--- src/rtl/if_fetch_stage_pkg.sv ---
// Shared types and constants for the instruction-fetch stage.
package if_fetch_stage_pkg;

  localparam logic [31:0] NOP_INSTR = 32'h0000_0000;
  localparam int unsigned PC_INCR   = 4;

  typedef enum logic [1:0] {
    BOOT  = 2'd0,
    FETCH = 2'd1,
    HOLD  = 2'd2
  } fetch_state_e;

endpackage

--- src/rtl/if_fetch_stage_if.sv ---
// Instruction-memory request/response bus between the fetch stage and the memory.
interface if_fetch_stage_if #(
  parameter int ADDR_W = 32,
  parameter int DATA_W = 32
);

  logic              imem_req;
  logic [ADDR_W-1:0] imem_addr;
  logic [DATA_W-1:0] imem_rdata;
  logic              imem_ready;

  modport master (
    output imem_req,
    output imem_addr,
    input  imem_rdata,
    input  imem_ready
  );

  modport slave (
    input  imem_req,
    input  imem_addr,
    output imem_rdata,
    output imem_ready
  );

endinterface

--- src/rtl/if_fetch_stage_if_id_reg.sv ---
// Generic pipeline register for IF/ID: write enable plus synchronous flush to a NOP bubble.
import if_fetch_stage_pkg::*;

module if_id_reg #(
  parameter int ADDR_W = 32,
  parameter int DATA_W = 32
) (
  input  logic              clk,
  input  logic              rst_n,
  input  logic              we,
  input  logic              flush,
  input  logic [DATA_W-1:0] instr_in,
  input  logic [ADDR_W-1:0] pc4_in,
  input  logic              valid_in,
  output logic [DATA_W-1:0] instr,
  output logic [ADDR_W-1:0] pc4,
  output logic              valid
);

  logic [DATA_W-1:0] instr_d, instr_q;
  logic [ADDR_W-1:0] pc4_d, pc4_q;
  logic              valid_d, valid_q;

  // Flush wins over write so a squashed slot can never carry a live instruction.
  always_comb begin
    instr_d = instr_q;
    pc4_d   = pc4_q;
    valid_d = valid_q;
    if (flush) begin
      instr_d = DATA_W'(NOP_INSTR);
      pc4_d   = '0;
      valid_d = 1'b0;
    end else if (we) begin
      instr_d = instr_in;
      pc4_d   = pc4_in;
      valid_d = valid_in;
    end
  end

  always_ff @(posedge clk or negedge rst_n) begin
    if (!rst_n) begin
      instr_q <= DATA_W'(NOP_INSTR);
      pc4_q   <= '0;
      valid_q <= 1'b0;
    end else begin
      instr_q <= instr_d;
      pc4_q   <= pc4_d;
      valid_q <= valid_d;
    end
  end

  assign instr = instr_q;
  assign pc4   = pc4_q;
  assign valid = valid_q;

endmodule

--- src/rtl/if_fetch_stage.sv ---
// Fetch stage: PC, next-PC select, single-outstanding imem handshake with skid buffer, IF/ID register.
// Optional IF_PERF_CNT_EN adds saturating stall/flush counters.
import if_fetch_stage_pkg::*;

module if_fetch_stage #(
  parameter int                ADDR_W   = 32,
  parameter int                DATA_W   = 32,
  parameter logic [ADDR_W-1:0] RESET_PC = '0
) (
  input  logic              clk,
  input  logic              rst_n,
  input  logic              pc_write,
  input  logic              ifid_write,
  input  logic              ifid_flush,
  input  logic [ADDR_W-1:0] branch_target,
  if_fetch_stage_if.master  imem,
  output logic [ADDR_W-1:0] pc,
  output logic [DATA_W-1:0] ifid_instr,
  output logic [ADDR_W-1:0] ifid_pc4,
  output logic              ifid_valid
`ifdef IF_PERF_CNT_EN
  ,
  output logic [31:0]       stall_cnt,
  output logic [31:0]       flush_cnt
`endif
);

  fetch_state_e      state_d, state_q;
  logic [ADDR_W-1:0] pc_d, pc_q;
  logic              imem_req_d, imem_req_q;
  logic [DATA_W-1:0] buf_instr_d, buf_instr_q;
  logic [ADDR_W-1:0] buf_pc4_d, buf_pc4_q;

  logic              advance;
  logic [ADDR_W-1:0] pc_plus4;
  logic              reg_we;
  logic [DATA_W-1:0] reg_instr;
  logic [ADDR_W-1:0] reg_pc4;
  logic              reg_valid;

  assign advance  = pc_write & ifid_write;
  assign pc_plus4 = pc_q + ADDR_W'(PC_INCR);

  // A response that cannot advance is parked in the skid buffer so the memory never
  // has to repeat it; a flush drops both the buffer and any same-cycle response.
  always_comb begin
    state_d     = state_q;
    pc_d        = pc_q;
    buf_instr_d = buf_instr_q;
    buf_pc4_d   = buf_pc4_q;
    reg_we      = 1'b0;
    reg_instr   = DATA_W'(NOP_INSTR);
    reg_pc4     = '0;
    reg_valid   = 1'b0;
    if (ifid_flush) begin
      pc_d        = branch_target;
      buf_instr_d = DATA_W'(NOP_INSTR);
      buf_pc4_d   = '0;
      state_d     = FETCH;
    end else begin
      unique case (state_q)
        BOOT: state_d = FETCH;
        FETCH: begin
          if (imem.imem_ready) begin
            if (advance) begin
              reg_we    = 1'b1;
              reg_instr = imem.imem_rdata;
              reg_pc4   = pc_plus4;
              reg_valid = 1'b1;
              pc_d      = pc_plus4;
            end else begin
              buf_instr_d = imem.imem_rdata;
              buf_pc4_d   = pc_plus4;
              state_d     = HOLD;
            end
          end else if (ifid_write) begin
            reg_we = 1'b1;
          end
        end
        HOLD: begin
          if (advance) begin
            reg_we    = 1'b1;
            reg_instr = buf_instr_q;
            reg_pc4   = buf_pc4_q;
            reg_valid = 1'b1;
            pc_d      = pc_plus4;
            state_d   = FETCH;
          end
        end
        default: state_d = BOOT;
      endcase
    end
    imem_req_d = (state_d == FETCH);
  end

  always_ff @(posedge clk or negedge rst_n) begin
    if (!rst_n) begin
      state_q     <= BOOT;
      pc_q        <= RESET_PC;
      imem_req_q  <= 1'b0;
      buf_instr_q <= DATA_W'(NOP_INSTR);
      buf_pc4_q   <= '0;
    end else begin
      state_q     <= state_d;
      pc_q        <= pc_d;
      imem_req_q  <= imem_req_d;
      buf_instr_q <= buf_instr_d;
      buf_pc4_q   <= buf_pc4_d;
    end
  end

  if_id_reg #(
    .ADDR_W (ADDR_W),
    .DATA_W (DATA_W)
  ) u_if_id_reg (
    .clk      (clk),
    .rst_n    (rst_n),
    .we       (reg_we),
    .flush    (ifid_flush),
    .instr_in (reg_instr),
    .pc4_in   (reg_pc4),
    .valid_in (reg_valid),
    .instr    (ifid_instr),
    .pc4      (ifid_pc4),
    .valid    (ifid_valid)
  );

  assign pc             = pc_q;
  assign imem.imem_req  = imem_req_q;
  assign imem.imem_addr = pc_q;

`ifdef IF_PERF_CNT_EN
  logic [31:0] stall_cnt_d, stall_cnt_q;
  logic [31:0] flush_cnt_d, flush_cnt_q;

  always_comb begin
    stall_cnt_d = stall_cnt_q;
    flush_cnt_d = flush_cnt_q;
    if (!advance && !ifid_flush && state_q != BOOT && stall_cnt_q != 32'hFFFF_FFFF)
      stall_cnt_d = stall_cnt_q + 32'd1;
    if (ifid_flush && flush_cnt_q != 32'hFFFF_FFFF)
      flush_cnt_d = flush_cnt_q + 32'd1;
  end

  always_ff @(posedge clk or negedge rst_n) begin
    if (!rst_n) begin
      stall_cnt_q <= '0;
      flush_cnt_q <= '0;
    end else begin
      stall_cnt_q <= stall_cnt_d;
      flush_cnt_q <= flush_cnt_d;
    end
  end

  assign stall_cnt = stall_cnt_q;
  assign flush_cnt = flush_cnt_q;
`endif

endmodule

--- src/flat_wrapper.sv ---
// flat-port wrapper written by rule: the top's interface ports become plain ports
module if_fetch_stage_flat 
#(
  parameter int                ADDR_W   = 32,
  parameter int                DATA_W   = 32,
  parameter logic [ADDR_W-1:0] RESET_PC = '0
)
  (clk, rst_n, pc_write, ifid_write, ifid_flush, branch_target, pc, ifid_instr, ifid_pc4, ifid_valid, imem_imem_req, imem_imem_addr, imem_imem_rdata, imem_imem_ready);
  if_fetch_stage_if #(.ADDR_W(ADDR_W), .DATA_W(DATA_W)) imem_i ();
  input  logic clk;
  input  logic rst_n;
  input  logic pc_write;
  input  logic ifid_write;
  input  logic ifid_flush;
  input  logic [ADDR_W-1:0] branch_target;
  output logic [ADDR_W-1:0] pc;
  output logic [DATA_W-1:0] ifid_instr;
  output logic [ADDR_W-1:0] ifid_pc4;
  output logic ifid_valid;
  output wire logic [$bits(imem_i.imem_req)-1:0] imem_imem_req;
  output wire logic [$bits(imem_i.imem_addr)-1:0] imem_imem_addr;
  input wire logic [$bits(imem_i.imem_rdata)-1:0] imem_imem_rdata;
  input wire logic [$bits(imem_i.imem_ready)-1:0] imem_imem_ready;
  assign imem_imem_req = imem_i.imem_req;
  assign imem_imem_addr = imem_i.imem_addr;
  assign imem_i.imem_rdata = imem_imem_rdata;
  assign imem_i.imem_ready = imem_imem_ready;
  if_fetch_stage #(.ADDR_W(ADDR_W), .DATA_W(DATA_W), .RESET_PC(RESET_PC)) u_core (.clk(clk), .rst_n(rst_n), .pc_write(pc_write), .ifid_write(ifid_write), .ifid_flush(ifid_flush), .branch_target(branch_target), .imem(imem_i), .pc(pc), .ifid_instr(ifid_instr), .ifid_pc4(ifid_pc4), .ifid_valid(ifid_valid));
endmodule
--- config.mk ---
export PLATFORM = ihp-sg13g2
export DESIGN_NAME = if_fetch_stage_flat
export DESIGN_NICKNAME = d
export VERILOG_FILES = /design/src/rtl/if_fetch_stage_pkg.sv /design/src/rtl/if_fetch_stage_if.sv /design/src/rtl/if_fetch_stage_if_id_reg.sv /design/src/rtl/if_fetch_stage.sv /design/src/flat_wrapper.sv
export SDC_FILE = /design/constraint.sdc
export NUM_CORES = 1
export LEC_CHECK = 0
export BUFFER_PORTS_ARGS = -buffer_cell sg13g2_buf_2
export CORE_MARGIN = 20
export CORE_UTILIZATION = 29
export CTS_CLUSTER_SIZE = 4
export DETAILED_ROUTE_END_ITERATION = 6
export PLACE_DENSITY_LB_ADDON = 0.3
export SYNTH_ARGS = -nofsm -noshare
export SYNTH_HDL_FRONTEND = slang
export SYNTH_SLANG_ARGS = --single-unit
export TNS_END_PERCENT = 5
--- constraint.sdc ---
create_clock -name clk -period 1.25 [get_ports clk]
set_input_delay 0.25 -clock clk [delete_from_list [all_inputs] [get_ports clk]]
set_output_delay 0.25 -clock clk [all_outputs]
set_load 0.03 [all_outputs]
* After elaboration in Yosys (flattened, before gate mapping)
Index checks and enable logic that the tools add are counted.
Storage, ports and cells: register bits 164, output and inout bits 130, logic and storage cells 60
Cells by class: $add $sub $neg 1, equal/unequal tests 5, multiplexer cells 38, bitwise gates (word level) 1, reduce and logical (&&, ||, !) cells 7
Operator list (count):
- $mux W32 | 21
- $pmux W32 S2 | 3
- $add A32 B3 Y32 const B | 1
- $mux W2 | 4
- $mux W1 | 7
- $pmux W2 S3 | 1
- $reduce_bool A2 Y1 | 3
- $eq A2 B1 Y1 const B | 2
- $pmux W1 S2 | 2
- $ne A3 B3 Y1 const B | 1
- $reduce_and A3 Y1 | 1
- $reduce_bool A3 Y1 | 1
- $eq A2 B2 Y1 const B | 1
- $logic_not A2 Y1 | 1
- $ne A2 B2 Y1 const B | 1
- $reduce_and A2 Y1 | 1
- $and A1 B1 Y1 | 1

* Longest topological paths before layout
Gate-level depths: netlist of run 1.
depth after elaboration 7, mapped depth 9, gate-level depth less buffers 5

* Hierarchy
Synthesis of run 1 repeated with hierarchy kept, for this count alone.
Second synthesis, totals: cells, all modules 1001, area, all modules 16059.6 um2
By module, submodules not included:
- if_fetch_stage | times used 1, cells each 720, area each 10571.0 um2
- if_id_reg | times used 1, cells each 281, area each 5488.6 um2

* Least setup slack after synthesis of run 1
Ideal clock, no wire load.
path kind flip-flop to flip-flop, start point reg u_core.pc_q[3] (netlist: u_core.imem.imem_addr[3]), end point reg u_core.pc_q[26] (netlist: u_core.imem.imem_addr[26]), setup time 128 ps, arrival time 1266 ps, slack -144 ps, cell stages (with the launch flop) 10, period minus slack after synthesis 1394 ps, cells stage by stage dfrbpq_1 -> buf_8 -> nand4_1 -> buf_4 -> nor4_2 -> buf_8 -> buf_8 -> nand4_1 -> xor2_1 -> o21ai_1
Between the ends: cells in the longest elaborated chain, start to end 5
RTL lines:
- start: declaration | line if_fetch_stage.sv:29 | logic [ADDR_W-1:0] pc_d, pc_q;
- start signal: assignment | line if_fetch_stage.sv:105 | pc_q <= pc_d;
- $add A32 B3 Y32 (*) | line if_fetch_stage.sv:42 | assign pc_plus4 = pc_q + ADDR_W'(PC_INCR);
- $mux W32 (*) | line if_fetch_stage.sv:65, if_fetch_stage.sv:81
- $mux W32 | line if_fetch_stage.sv:64 | if (imem.imem_ready) begin
- $pmux W32 S2 (*) | line if_fetch_stage.sv:61 | unique case (state_q)
- $mux W32 (*) | line if_fetch_stage.sv:55 | if (ifid_flush) begin
Every way passes the cells marked *; elsewhere a longest branch is shown, timed or not. The select of a mux whose other input is x is not followed. A chain may end at the register's enable or synchronous reset.

* Worst setup path after layout of run 1
start point reg u_core.pc_q[4] (netlist: u_core.imem.imem_addr[4]), end point reg u_core.pc_q[31] (netlist: u_core.imem.imem_addr[31])
Same word-level chain as after synthesis.

==> metrics.md, run 1 <==
| Metric | Value |
|---|---|
| Status | `finished with violations` |
| Failing checks | `max-fanout violations, negative setup slack` |
| Nets | `1315` |
| Most frequent cell after synthesis | `nand2_1` |
| Most Frequent Cell on Critical Path | `buf_4` |
| Port Buffers | `199` |
| Die width | `265 um` |
| Hpwl dp | `30.5 mm` |
| Switch Pwr | `2.84 mW` |
| Detail Route Antenna Nets | `0` |
| Crit Path Max Fanout | `7` |
| Post-layout min period | `1.30 ns` |
| Final WL | `38.1 mm` |
| CTS tree | `built` |
| Routed wl Metal4 | `265 um` |
| Max stage delay on crit path | `0.19 ns` |
| Share of cells above drive strength 1 | `0.315` |
| Total iterations of the first detailed-routing run | `4` |
| Slew Limit Fails | `0` |
| Crit. End Element | `flop` |
| DR WL Metal3 | `18.8 mm` |
| Seq pwr share | `0.514` |
| Starting Density | `0.298` |
| Worst VDD drop | `16.9 mV` |
| Vias in the first global route | `7767` |
| Largest net degree at the start of global routing | `17` |
| Final setup viols | `17` |
| Clock network fraction of total power | `0.382` |
| Worst EP required | `1.49 ns` |
| Maximum Capacitance Violations | `0` |
| Synth area leaders | `dfrbpq_1 54%, nand2_1 10%, o21ai_1 4.7%` |
| Max-slew headroom | `0.899` |
| Crit path launch type | `flop` |
| Tcrit/Tclk final | `1.04` |
| Clk Latency, worst-skew pair | `0.38 ns` |
| Via count | `7221` |
| Yosys warning total | `1` |
| Vias/cell | `5.78` |
| CTS Buffer Depth | `3` |
| Worst slew pin tran | `0.254 ns` |
| FILL cells | `3139` |
| Logic gate share of total power | `0.105` |
| Unrepaired setup endpoints after global routing | `yes` |
| Highest Clock Rate | `770 MHz` |
| P_int | `11.9 mW` |
| Avg WL per Cell | `30.5 um` |
| Ant diodes | `0` |
| Gr ovfl total | `0` |
| Commonest register cell after synthesis | `dfrbpq_1` |
| Clock root buffer | `buf_8` |
| Area grow syn2layout | `33.9%` |
| Synth area leader | `dfrbpq_1` |
| Residual DRC | `0` |
| Gr usage total | `0.0705` |
| Post-synth top cells | `202 x nand2_1, 163 x dfrbpq_1, 83 x buf_1` |
| Cell Area, Synth | `0.0147 mm^2` |
| Seq/Total Area, Yosys | `0.544` |
| GPL Wtd Cong | `0.549` |
| Io pins | `200` |
| Site Rows | `58` |
| Core area | `0.0493 mm^2` |
| Slowest CP cell | `dfrbpq_2` |
| Power, Total | `14.7 mW` |
| Syn Nets | `950` |
| Final Worst Setup Slack | `-0.0483 ns` |
| Post-Syn Instances | `880` |
| Clock Sinks | `163` |
| Clk slew on worst S/H paths | `0.03 ns` |
| Synth cell types | `34` |
| CTS Buf Count | `49` |
| Starting DRT DRC Count | `297` |
| Hold Slack | `0.0445 ns` |
| Wire length of the first global-routing pass | `56.2 mm` |
| Switching Share | `0.193` |
| Critical path type | `flop to flop` |
| Critical Path AT | `1.54 ns` |
| Tap Cells | `0` |
| Register bit total from synthesis | `163` |
| P per Cell Area | `748 mW/mm^2` |
| Pins over their fanout limit | `1` |
| Hold Path Class | `primary input to flop` |
| Clk_skew | `0.0180 ns` |
| Initial antenna violation count | `0` |
| H-tree Lvls | `5` |
| Top-area cell type share of the netlist area | `0.544` |
| Die ar. | `0.0702 mm^2` |
| Syn_area_per_cell | `16.7 um^2` |
| Die height | `265 um` |
| LEAKAGE | `1970 nW` |
| Metal2 wire length | `19.1 mm` |
| Final hold violations | `0` |
| Critical path, cell by cell | `nand4_1, buf_4, nor4_2, buf_8, buf_4, and4_1, xnor2_1, o21ai_1` |
[routing by layer]
| layer | part of all wire | up-vias | track usage |
|---|---|---|---|
| Metal1 | - | 3854 | - |
| Metal2 | 0.50 | 3334 | 0.159 |
| Metal3 | 0.49 | 33 | 0.126 |
| Metal4 | 0.0069 | 0 | 0 |
| Metal5 | 0 | - | 0 |
[power groups by stage]
stage,clock network [mW],registers (mW),logic [mW]
floorplan,0,7.76,0.649
global placement,0,7.61,1.51
detailed placement,0,7.61,1.51
CTS,5.68,7.55,1.53
global route,5.94,7.57,1.67
finish,5.62,7.55,1.54
[worst paths after layout]
path | start | to | slack, ns | cells after the start
max in group asynchronous | rst_n | u_core.u_if_id_reg.instr[5] | 0.70 | 4
worst min-delay path | branch_target[10] | u_core.imem.imem_addr[10] | 0.04 | 3
worst min register to register | u_core.buf_pc4_q[13] | u_core.u_if_id_reg.pc4[13] | 0.28 | 2
worst max register to register | u_core.imem.imem_addr[4] | u_core.imem.imem_addr[31] | -0.05 | 8
min in group asynchronous | rst_n | u_core.buf_instr_q[23] | 0.15 | 1
worst max-delay path | u_core.imem.imem_addr[4] | u_core.imem.imem_addr[31] | -0.05 | 8
[repair_timing]
action / in CTS / in global routing
endpoints found under the setup margin: 37 / 116
pin swaps: 8 / 21
hold endpoints to repair: 0 / 6
hold buffers: 0 / 6
setup buffers: 2 / 2
resized for setup: 14 / 36
[kinds of logic after synthesis]
group                  Yosys count  share of synthesized area
AO/OA/AOI/OAI                  207                      0.137
buffers and inverters          122                     0.0763
multiplexers                     3                    0.00371
XOR/XNOR                        53                     0.0524
flip-flops                     163                      0.544
AND/OR/NAND/NOR                332                      0.187
[cells in the final DEF, fill, tap and decap left out, drive strengths merged]
cell type	count
a221oi	2
a21o	2
buf	471
nand4	19
and2	6
a21oi	65
nand3b	2
or4	2
dlygate4sd3	6
nand2	203
or3	1
inv	14
or2	1
nor2	33
nand2b	3
xor2	24
o21ai	76
nor4	12
and3	4
dfrbpq	163
and4	6
nor3	23
xnor2	29
a22oi	62
nor2b	2
nand3	15
mux2	3
[cell type report]
cell class	instances	area, um^2	share of cell area
inverter	11	59.9	0.00305
clock inverter	3	16.3	0.000831
sequential	163	8010	0.407
multi-input combinational	595	5730	0.292
clock buffer	52	1530	0.0776
timing repair buffer	425	4320	0.220
[state kept, by name (all words and copies together) (netlist names)]
signal / cells
u_core.imem.imem_addr: 32
u_core.buf_instr_q: 32
u_core.u_if_id_reg.instr: 32
u_core.u_if_id_reg.valid: 1
u_core.buf_pc4_q: 32
u_core.state_q: 2
u_core.u_if_id_reg.pc4: 32
[per-stage QoR]
step | util | instances | TNS [ns] | area [um^2] | setup slack [ns]
6_report | 0.399 | 1249 | -0.406 | 19700 | -0.0483
5_1_grt | 0.399 | 1249 | -4.24 | 19700 | -0.166
4_1_cts | 0.393 | 1241 | -0.495 | 19400 | -0.0556
3_5_place_dp | 0.360 | 1184 | -4.52 | 17700 | -0.105
3_3_place_gp | 0.360 | 1183 | -4.25 | 17700 | -0.101
2_1_floorplan | - | 880 | -0.174 | 14700 | -0.0230
[worst max-delay path, delay by kind of cell (launching register included)]
| kind | cells | cell delay (ns) |
|---|---|---|
| buffers and inverters | 3 | 0.37 |
| AND/OR/NAND/NOR | 3 | 0.45 |
| flip-flops | 1 | 0.19 |
| AO/OA/AOI/OAI | 1 | 0.09 |
| XOR/XNOR | 1 | 0.08 |
Note: power is estimated with default switching activity, not from simulation.
==> inputs of run 2 (changes only) <==
clock period = 1.3 ns   (was 1.25 ns; I/O delays follow)
==> run 2 against run 1 <==
The run still ends with max-fanout violations, negative setup slack unresolved; critical path depth did not move; sequential share of layout area rose by 0.77 points; register-to-register slack got worse by 0.03 ns; clock power fell by 4.8%; critical endpoint is now u_core.imem.imem_addr[19].
==> metrics.md, run 2 (synthesis gave the netlist of run 1 again) <==
| Metric | Value |
|---|---|
| P_int | `11.3 mW (-4.5%)` |
| Clock root buffer | `buf_8` |
| CTS tree | `built` |
| H-tree Lvls | `5 (unchanged)` |
| Post-placement cell count | `1165 (-1.6%)` |
| Status | `finished with violations` |
| Initial antenna violation count | `0 (unchanged)` |
| Final WL | `37.9 mm (-0.72%)` |
| Die width | `265 um (unchanged)` |
| Critical Path AT | `1.61 ns (+0.07 ns)` |
| Starting DRT DRC Count | `226 (-24%)` |
| Share of cells above drive strength 1 | `0.308 (-0.00696)` |
| Clk slew on worst S/H paths | `0.03 ns (about the same)` |
| Vias/cell | `5.93 (+2.5%)` |
| Post-layout instance area | `0.0193 mm^2 (-2.0%)` |
| Detail Route Antenna Nets | `0 (unchanged)` |
| Clock Sinks | `163 (unchanged)` |
| Crit Path Max Fanout | `8 (+1)` |
| Worst EP required | `1.54 ns (+0.05 ns)` |
| Crit Reg-Reg Startpoint | `u_core.imem.imem_addr[5]` |
| Switch Pwr | `2.70 mW (-5.1%)` |
| Clock network fraction of total power | `0.381 (about the same)` |
| Via count | `7242 (+0.29%)` |
| Area grow syn2layout | `31.3%` |
| Residual DRC | `0 (unchanged)` |
| Register-to-register setup slack | `-0.08 ns (-0.03 ns)` |
| Total iterations of the first detailed-routing run | `4 (unchanged)` |
| Io pins | `200 (unchanged)` |
| LEAKAGE | `1990 nW (+0.94%)` |
| Wire length of the first global-routing pass | `56.3 mm (+0.26%)` |
| Reg2reg end | `u_core.imem.imem_addr[19]` |
| Clk_skew | `0.00603 ns (-0.0120 ns)` |
| Final setup viols | `24 (+7)` |
| Pins over their fanout limit | `1 (unchanged)` |
| Utilization after layout | `0.391 (-0.00785)` |
| Worst slew pin tran | `0.277 ns (+0.0239 ns)` |
| Hold Path Class | `primary input to flop` |
| Maximum Capacitance Violations | `0 (unchanged)` |
| Critical path type | `flop to flop` |
| Core area | `0.0493 mm^2 (unchanged)` |
| Gr ovfl total | `0 (unchanged)` |
| Post-layout min period | `1.38 ns (+0.0783 ns)` |
| Clk Latency, worst-skew pair | `0.37 ns (about the same)` |
| Most frequent cells in the layout | `250 x buf_2, 201 x nand2_1, 156 x dfrbpq_1, 104 x buf_1, 76 x o21ai_1` |
| Ant diodes | `0 (unchanged)` |
| Crit path launch type | `flop` |
| Die ar. | `0.0702 mm^2 (unchanged)` |
| Crit. End Element | `flop` |
| Final hold violations | `0 (unchanged)` |
| Site Rows | `58 (unchanged)` |
| DR WL Metal3 | `18.3 mm (-2.6%)` |
| CTS Hold Bufs | `0 (unchanged)` |
| Vias in the first global route | `7812 (+0.58%)` |
| Max-slew headroom | `0.889 (-0.00954)` |
| P per Cell Area | `728 mW/mm^2 (-2.7%)` |
| Routed wl Metal4 | `212 um (-20%)` |
| Finished Layout Cells | `1222 (-2.2%)` |
| Power, Total | `14.0 mW (-4.6%)` |
| Area post-placement | `0.0175 mm^2 (-1.4%)` |
| Port Buffers | `199 (unchanged)` |
| Worst Reg-to-Reg Cells | `8 (unchanged)` |
| CP Capture Point | `u_core.imem.imem_addr[19]` |
| Gr usage total | `0.0706 (+0.000151)` |
| Unrepaired setup endpoints after global routing | `yes` |
| Metal2 wire length | `19.3 mm (+1.4%)` |
| Fin Setup TNS | `-0.675 ns (-0.269 ns)` |
| Final Worst Setup Slack | `-0.0766 ns (-0.0283 ns)` |
| Largest net degree at the start of global routing | `17 (unchanged)` |
| CTS Buffer Depth | `3 (unchanged)` |
| CTS Buf Count | `49 (unchanged)` |
| Failing checks | `max-fanout violations, negative setup slack` |
| Logic gate share of total power | `0.101 (-0.004)` |
| Switching Share | `0.192 (-0.000945)` |
| Tap Cells | `0 (unchanged)` |
| Worst VDD drop | `27.1 mV (+60%)` |
| Avg WL per Cell | `31.0 um (+1.5%)` |
| GPL Wtd Cong | `0.549 (about the same)` |
| Commonest non-fill, non-tap cell in the layout | `buf_2` |
| Starting Density | `0.298 (unchanged)` |
| Seq pwr share | `0.518 (+0.004)` |
| Crit path from | `u_core.imem.imem_addr[5]` |
| Tcrit/Tclk final | `1.06 (+0.0203)` |
| Slew Limit Fails | `0 (unchanged)` |
| Nets | `1291 (-1.8%)` |
| FILL cells | `3153 (+0.45%)` |
| Hpwl dp | `30.4 mm (-0.20%)` |
| Highest Clock Rate | `726 MHz (-5.7%)` |
| Die height | `265 um (unchanged)` |
run 2: cell types whose count changed in the layout (fill, tap and decap cells not counted), sizes merged:
cell         change
buf             -21
dlygate4sd3      -6
run 2: per-stage QoR:
step	hold slack [ns]	setup WS, ns
6_report	0.0561	-0.0766
3_5_place_dp	0.273	-0.0796
5_1_grt	0.0291	-0.170
4_1_cts	0.0279	-0.0621
2_1_floorplan	0.261	-0.0220
3_3_place_gp	0.270	-0.0669
run 2: how the worst min path moves through the flow:
stage               cells past startpoint                         start                           end
floorplan                               2          u_core.buf_pc4_q[13]    u_core.u_if_id_reg.pc4[13]
global placement                        2   u_core.u_if_id_reg.instr[4]   u_core.u_if_id_reg.instr[4]
detailed placement                      2  u_core.u_if_id_reg.instr[11]  u_core.u_if_id_reg.instr[11]
CTS                                     3           imem_imem_rdata[24]        u_core.buf_instr_q[24]
global route                            3              branch_target[3]      u_core.imem.imem_addr[3]
finish                                  3              branch_target[2]      u_core.imem.imem_addr[2]
run 2: area by class of cell:
| class | count | area [um^2] | share of cell area |
|---|---|---|---|
| Inverter | 11 | 59.9 | 0.00311 |
| Multi-Input combinational cell | 595 | 5700 | 0.296 |
| Sequential cell | 163 | 8000 | 0.415 |
| Timing Repair Buffer | 401 | 3990 | 0.207 |
| Clock buffer | 49 | 1500 | 0.0781 |
| Clock inverter | 3 | 16.3 | 0.000847 |
run 2: critical path: stages (launching register included):
cell and delay, ns:
dfrbpq_2 0.19, nand4_1 0.16, buf_2 0.12, nor4_2 0.19, buf_8 0.15, buf_16 0.08
nand4_1 0.13, xor2_1 0.13, o21ai_1 0.09
run 2: routing by layer:
layer,share of wire,vias to the layer above,track usage
Metal1,-,3806,-
Metal2,0.51,3388,0.163
Metal3,0.48,48,0.123
Metal4,0.0056,0,0
Metal5,0,-,0
run 2: timing repair:
action | 4_1_cts | 5_1_grt
resized for setup | 7 | 29
setup endpoints to repair | 33 | 123
pin swaps | 9 | 22
setup buffers | 2 | 3
run 2: power by group through the flow:
stage / sequential (mW) / combinational (mW) / clock (mW)
finish: 7.27 / 1.42 / 5.35
global route: 7.29 / 1.55 / 5.64
CTS: 7.26 / 1.42 / 5.40
detailed placement: 7.32 / 1.40 / 0
global placement: 7.31 / 1.40 / 0
floorplan: 7.46 / 0.621 / 0
==> inputs of run 3 (changes only) <==
clock period = 1.4 ns   (was 1.3 ns; I/O delays follow)
==> run 3 against run 2 <==
The run ends with max-fanout violations unresolved; non-clock buffer count decreased by 26; final cell count shrank 2.1%; hold slack improved by 0.013 ns; critical path depth is 1 lower; sequential power is 7.0% lower; sequential share of layout area is 1.4 points higher; fmax up 1.1%; sequential cell count unchanged; via count is 1.9% lower; final area down 3.3%; highest routed layer unchanged; global-route usage down 0.11 points.
==> metrics.md, run 3 (synthesis gave the netlist of run 1 again) <==
| Metric | Value |
|---|---|
| Post-layout instance area | `0.0186 mm^2 (-3.3%)` |
| Vias/cell | `5.94 (+0.18%)` |
| Largest net degree at the start of global routing | `17 (unchanged)` |
| Critical Path AT | `1.62 ns (about the same)` |
| Worst EP required | `1.66 ns (+0.12 ns)` |
| Post-placement cell count | `1140 (-2.1%)` |
| Most frequent cells in the layout | `230 x buf_2, 202 x nand2_1, 158 x dfrbpq_1, 121 x buf_1, 76 x o21ai_1` |
| Critical path, cell by cell | `and4_2, nand4_1, buf_4, buf_1, nor4_1, xnor2_1, o21ai_1` |
| Gr ovfl total | `0 (unchanged)` |
| Share of cells above drive strength 1 | `0.265 (-0.0426)` |
| Register-to-register setup slack | `0.04 ns (+0.11 ns)` |
| Seq pwr share | `0.522 (+0.004)` |
| Max stage delay on crit path | `0.24 ns (+0.05 ns)` |
| Buf+Inv Stages, Crit Path | `2 (-1)` |
| CP Capture Point | `u_core.imem.imem_addr[30]` |
| Status | `finished with violations` |
| Slew Limit Fails | `0 (unchanged)` |
| Area grow syn2layout | `26.9%` |
| CTS Buf Count | `49 (unchanged)` |
| Unrepaired setup endpoints after global routing | `yes` |
| Clock network fraction of total power | `0.382 (about the same)` |
| Logic gate share of total power | `0.096 (-0.005)` |
| Port Buffers | `199 (unchanged)` |
| Crit. End Element | `flop` |
| Worst VDD drop | `32.0 mV (+18%)` |
| Io pins | `200 (unchanged)` |
| Levels on crit path | `7 (-1)` |
| Slowest CP cell | `and4_2` |
| Tcrit/Tclk final | `0.973 (-0.0863)` |
| Final WL | `37.5 mm (-1.0%)` |
| Reg2reg end | `u_core.imem.imem_addr[30]` |
| Total iterations of the first detailed-routing run | `4 (unchanged)` |
| Via count | `7101 (-1.9%)` |
| H-tree Lvls | `5 (unchanged)` |
| CTS Buffer Depth | `3 (unchanged)` |
| Critical path type | `flop to flop` |
| Core area | `0.0493 mm^2 (unchanged)` |
| Hold Slack | `0.0691 ns (+0.0130 ns)` |
| Tap Cells | `0 (unchanged)` |
| Initial antenna violation count | `0 (unchanged)` |
| Vias in the first global route | `7494 (-4.1%)` |
| Wire length of the first global-routing pass | `55.3 mm (-1.9%)` |
| Highest Clock Rate | `734 MHz (+1.1%)` |
| Finished Layout Cells | `1196 (-2.1%)` |
| Crit path launch type | `flop` |
| GPL Wtd Cong | `0.542 (-1.3%)` |
| Clock Sinks | `163 (unchanged)` |
| Switching Share | `0.191 (-0.00101)` |
| Avg WL per Cell | `31.3 um (+1.2%)` |
| Crit Reg-Reg Startpoint | `u_core.imem.imem_addr[5]` |
| Hpwl dp | `30.1 mm (-0.94%)` |
| Area post-placement | `0.0170 mm^2 (-2.7%)` |
| Residual DRC | `0 (unchanged)` |
| P per Cell Area | `695 mW/mm^2 (-4.6%)` |
| Crit Path Max Fanout | `6 (-2)` |
| Family with the most delay on the worst path | `simple AND/OR/NAND/NOR gates` |
| Final setup viols | `0 (-100%)` |
| Ant diodes | `0 (unchanged)` |
| CTS tree | `built` |
| Hold Path Class | `primary input to flop` |
| Maximum Capacitance Violations | `0 (unchanged)` |
| LEAKAGE | `2020 nW (+1.8%)` |
| Switch Pwr | `2.47 mW (-8.2%)` |
| Detail Route Antenna Nets | `0 (unchanged)` |
| FILL cells | `3150 (-0.095%)` |
| Gr usage total | `0.0695 (-0.00107)` |
| Starting DRT DRC Count | `299 (+32%)` |
| Worst slew pin tran | `0.280 ns (+0.00303 ns)` |
| Max-slew headroom | `0.888 (-0.00121)` |
| Commonest non-fill, non-tap cell in the layout | `buf_2` |
| Pins over their fanout limit | `1 (unchanged)` |
| Final hold violations | `0 (unchanged)` |
| Post-layout min period | `1.36 ns (-0.0149 ns)` |
| Clock root buffer | `buf_8` |
| Clk_skew | `0.0108 ns (+0.00475 ns)` |
| Nets | `1265 (-2.0%)` |
| Site Rows | `58 (unchanged)` |
| Die width | `265 um (unchanged)` |
| CTS Hold Bufs | `0 (unchanged)` |
| Clk Latency, worst-skew pair | `0.37 ns (about the same)` |
| Die height | `265 um (unchanged)` |
| Starting Density | `0.298 (unchanged)` |
| Worst Reg-to-Reg Cells | `7 (-1)` |
| Failing checks | `max-fanout violations` |
| P_int | `10.5 mW (-7.6%)` |
| Crit path from | `u_core.imem.imem_addr[5]` |
| Die ar. | `0.0702 mm^2 (unchanged)` |
| Clk slew on worst S/H paths | `0.03 ns (about the same)` |
| Hold Startpoint | `branch_target[20]` |
[run 3: changes by cell type in the layout (fill, tap and decap cells not counted), moves of 3 or more]
cell and delta:
buf_2 -20, buf_1 +17, buf_4 -12, buf_8 -9, nor3_1 +5, nor3_2 -5
nor4_1 +3, nor4_2 -3
[run 3: cell type report]
cell class / instances / area (um^2) / share of cell area
sequential: 163 / 7990 / 0.429
inverter: 11 / 59.9 / 0.00321
multi-input combinational: 595 / 5600 / 0.301
clock buffer: 49 / 1500 / 0.0807
timing repair buffer: 375 / 3460 / 0.186
clock inverter: 3 / 16.3 / 0.000876
[run 3: layer usage]
layer | routed length [um] | track usage
Metal2 | 18700 | 0.157
Metal3 | 18500 | 0.123
Metal4 | 358 | 0.000743
Metal5 | 0 | 0
[run 3: power groups by stage]
stage / combinational, mW / sequential [mW] / clock [mW]
6_report: 1.24 / 6.76 / 4.95
5_1_grt: 1.36 / 6.78 / 5.22
4_1_cts: 1.26 / 6.75 / 5.01
3_5_place_dp: 1.26 / 6.80 / 0
3_3_place_gp: 1.25 / 6.80 / 0
2_1_floorplan: 0.577 / 6.92 / 0
[run 3: what timing repair did]
| action | 4_1_cts | 5_1_grt |
|---|---|---|
| hold endpoints to repair | 0 | 0 |
| setup endpoints to repair | 6 | 32 |
| pin swaps | 1 | 7 |
| setup buffers | 1 | 3 |
| resized for setup | 0 | 10 |
[run 3: worst register-to-register path, stage delays in order, from the launching register on]
cell and delay [ns]:
dfrbpq_1 0.22, and4_2 0.24, nand4_1 0.13, buf_4 0.13
buf_1 0.11, nor4_1 0.21, xnor2_1 0.15, o21ai_1 0.07
[run 3: how the worst min path moves through the flow]
stage                                         to  slack, ns  cells after the start
CTS                        u_core.buf_instr_q[3]       0.03                      3
global route               u_core.buf_instr_q[3]       0.04                      3
global placement      u_core.u_if_id_reg.pc4[13]       0.27                      2
detailed placement  u_core.u_if_id_reg.instr[16]       0.27                      2
floorplan             u_core.u_if_id_reg.pc4[13]       0.26                      2
finish                 u_core.imem.imem_addr[20]       0.07                      3
[run 3: through the flow]
step	setup WS, ns	total power, mW	utilization	setup TNS, ns
2_1_floorplan	0.00554	7.49	-	0
3_3_place_gp	-0.0238	8.04	0.346	-0.141
3_5_place_dp	-0.0272	8.06	0.346	-0.283
4_1_cts	0.0111	13.0	0.377	0
5_1_grt	-0.0458	13.4	0.378	-0.106
6_report	0.0383	13.0	0.378	0
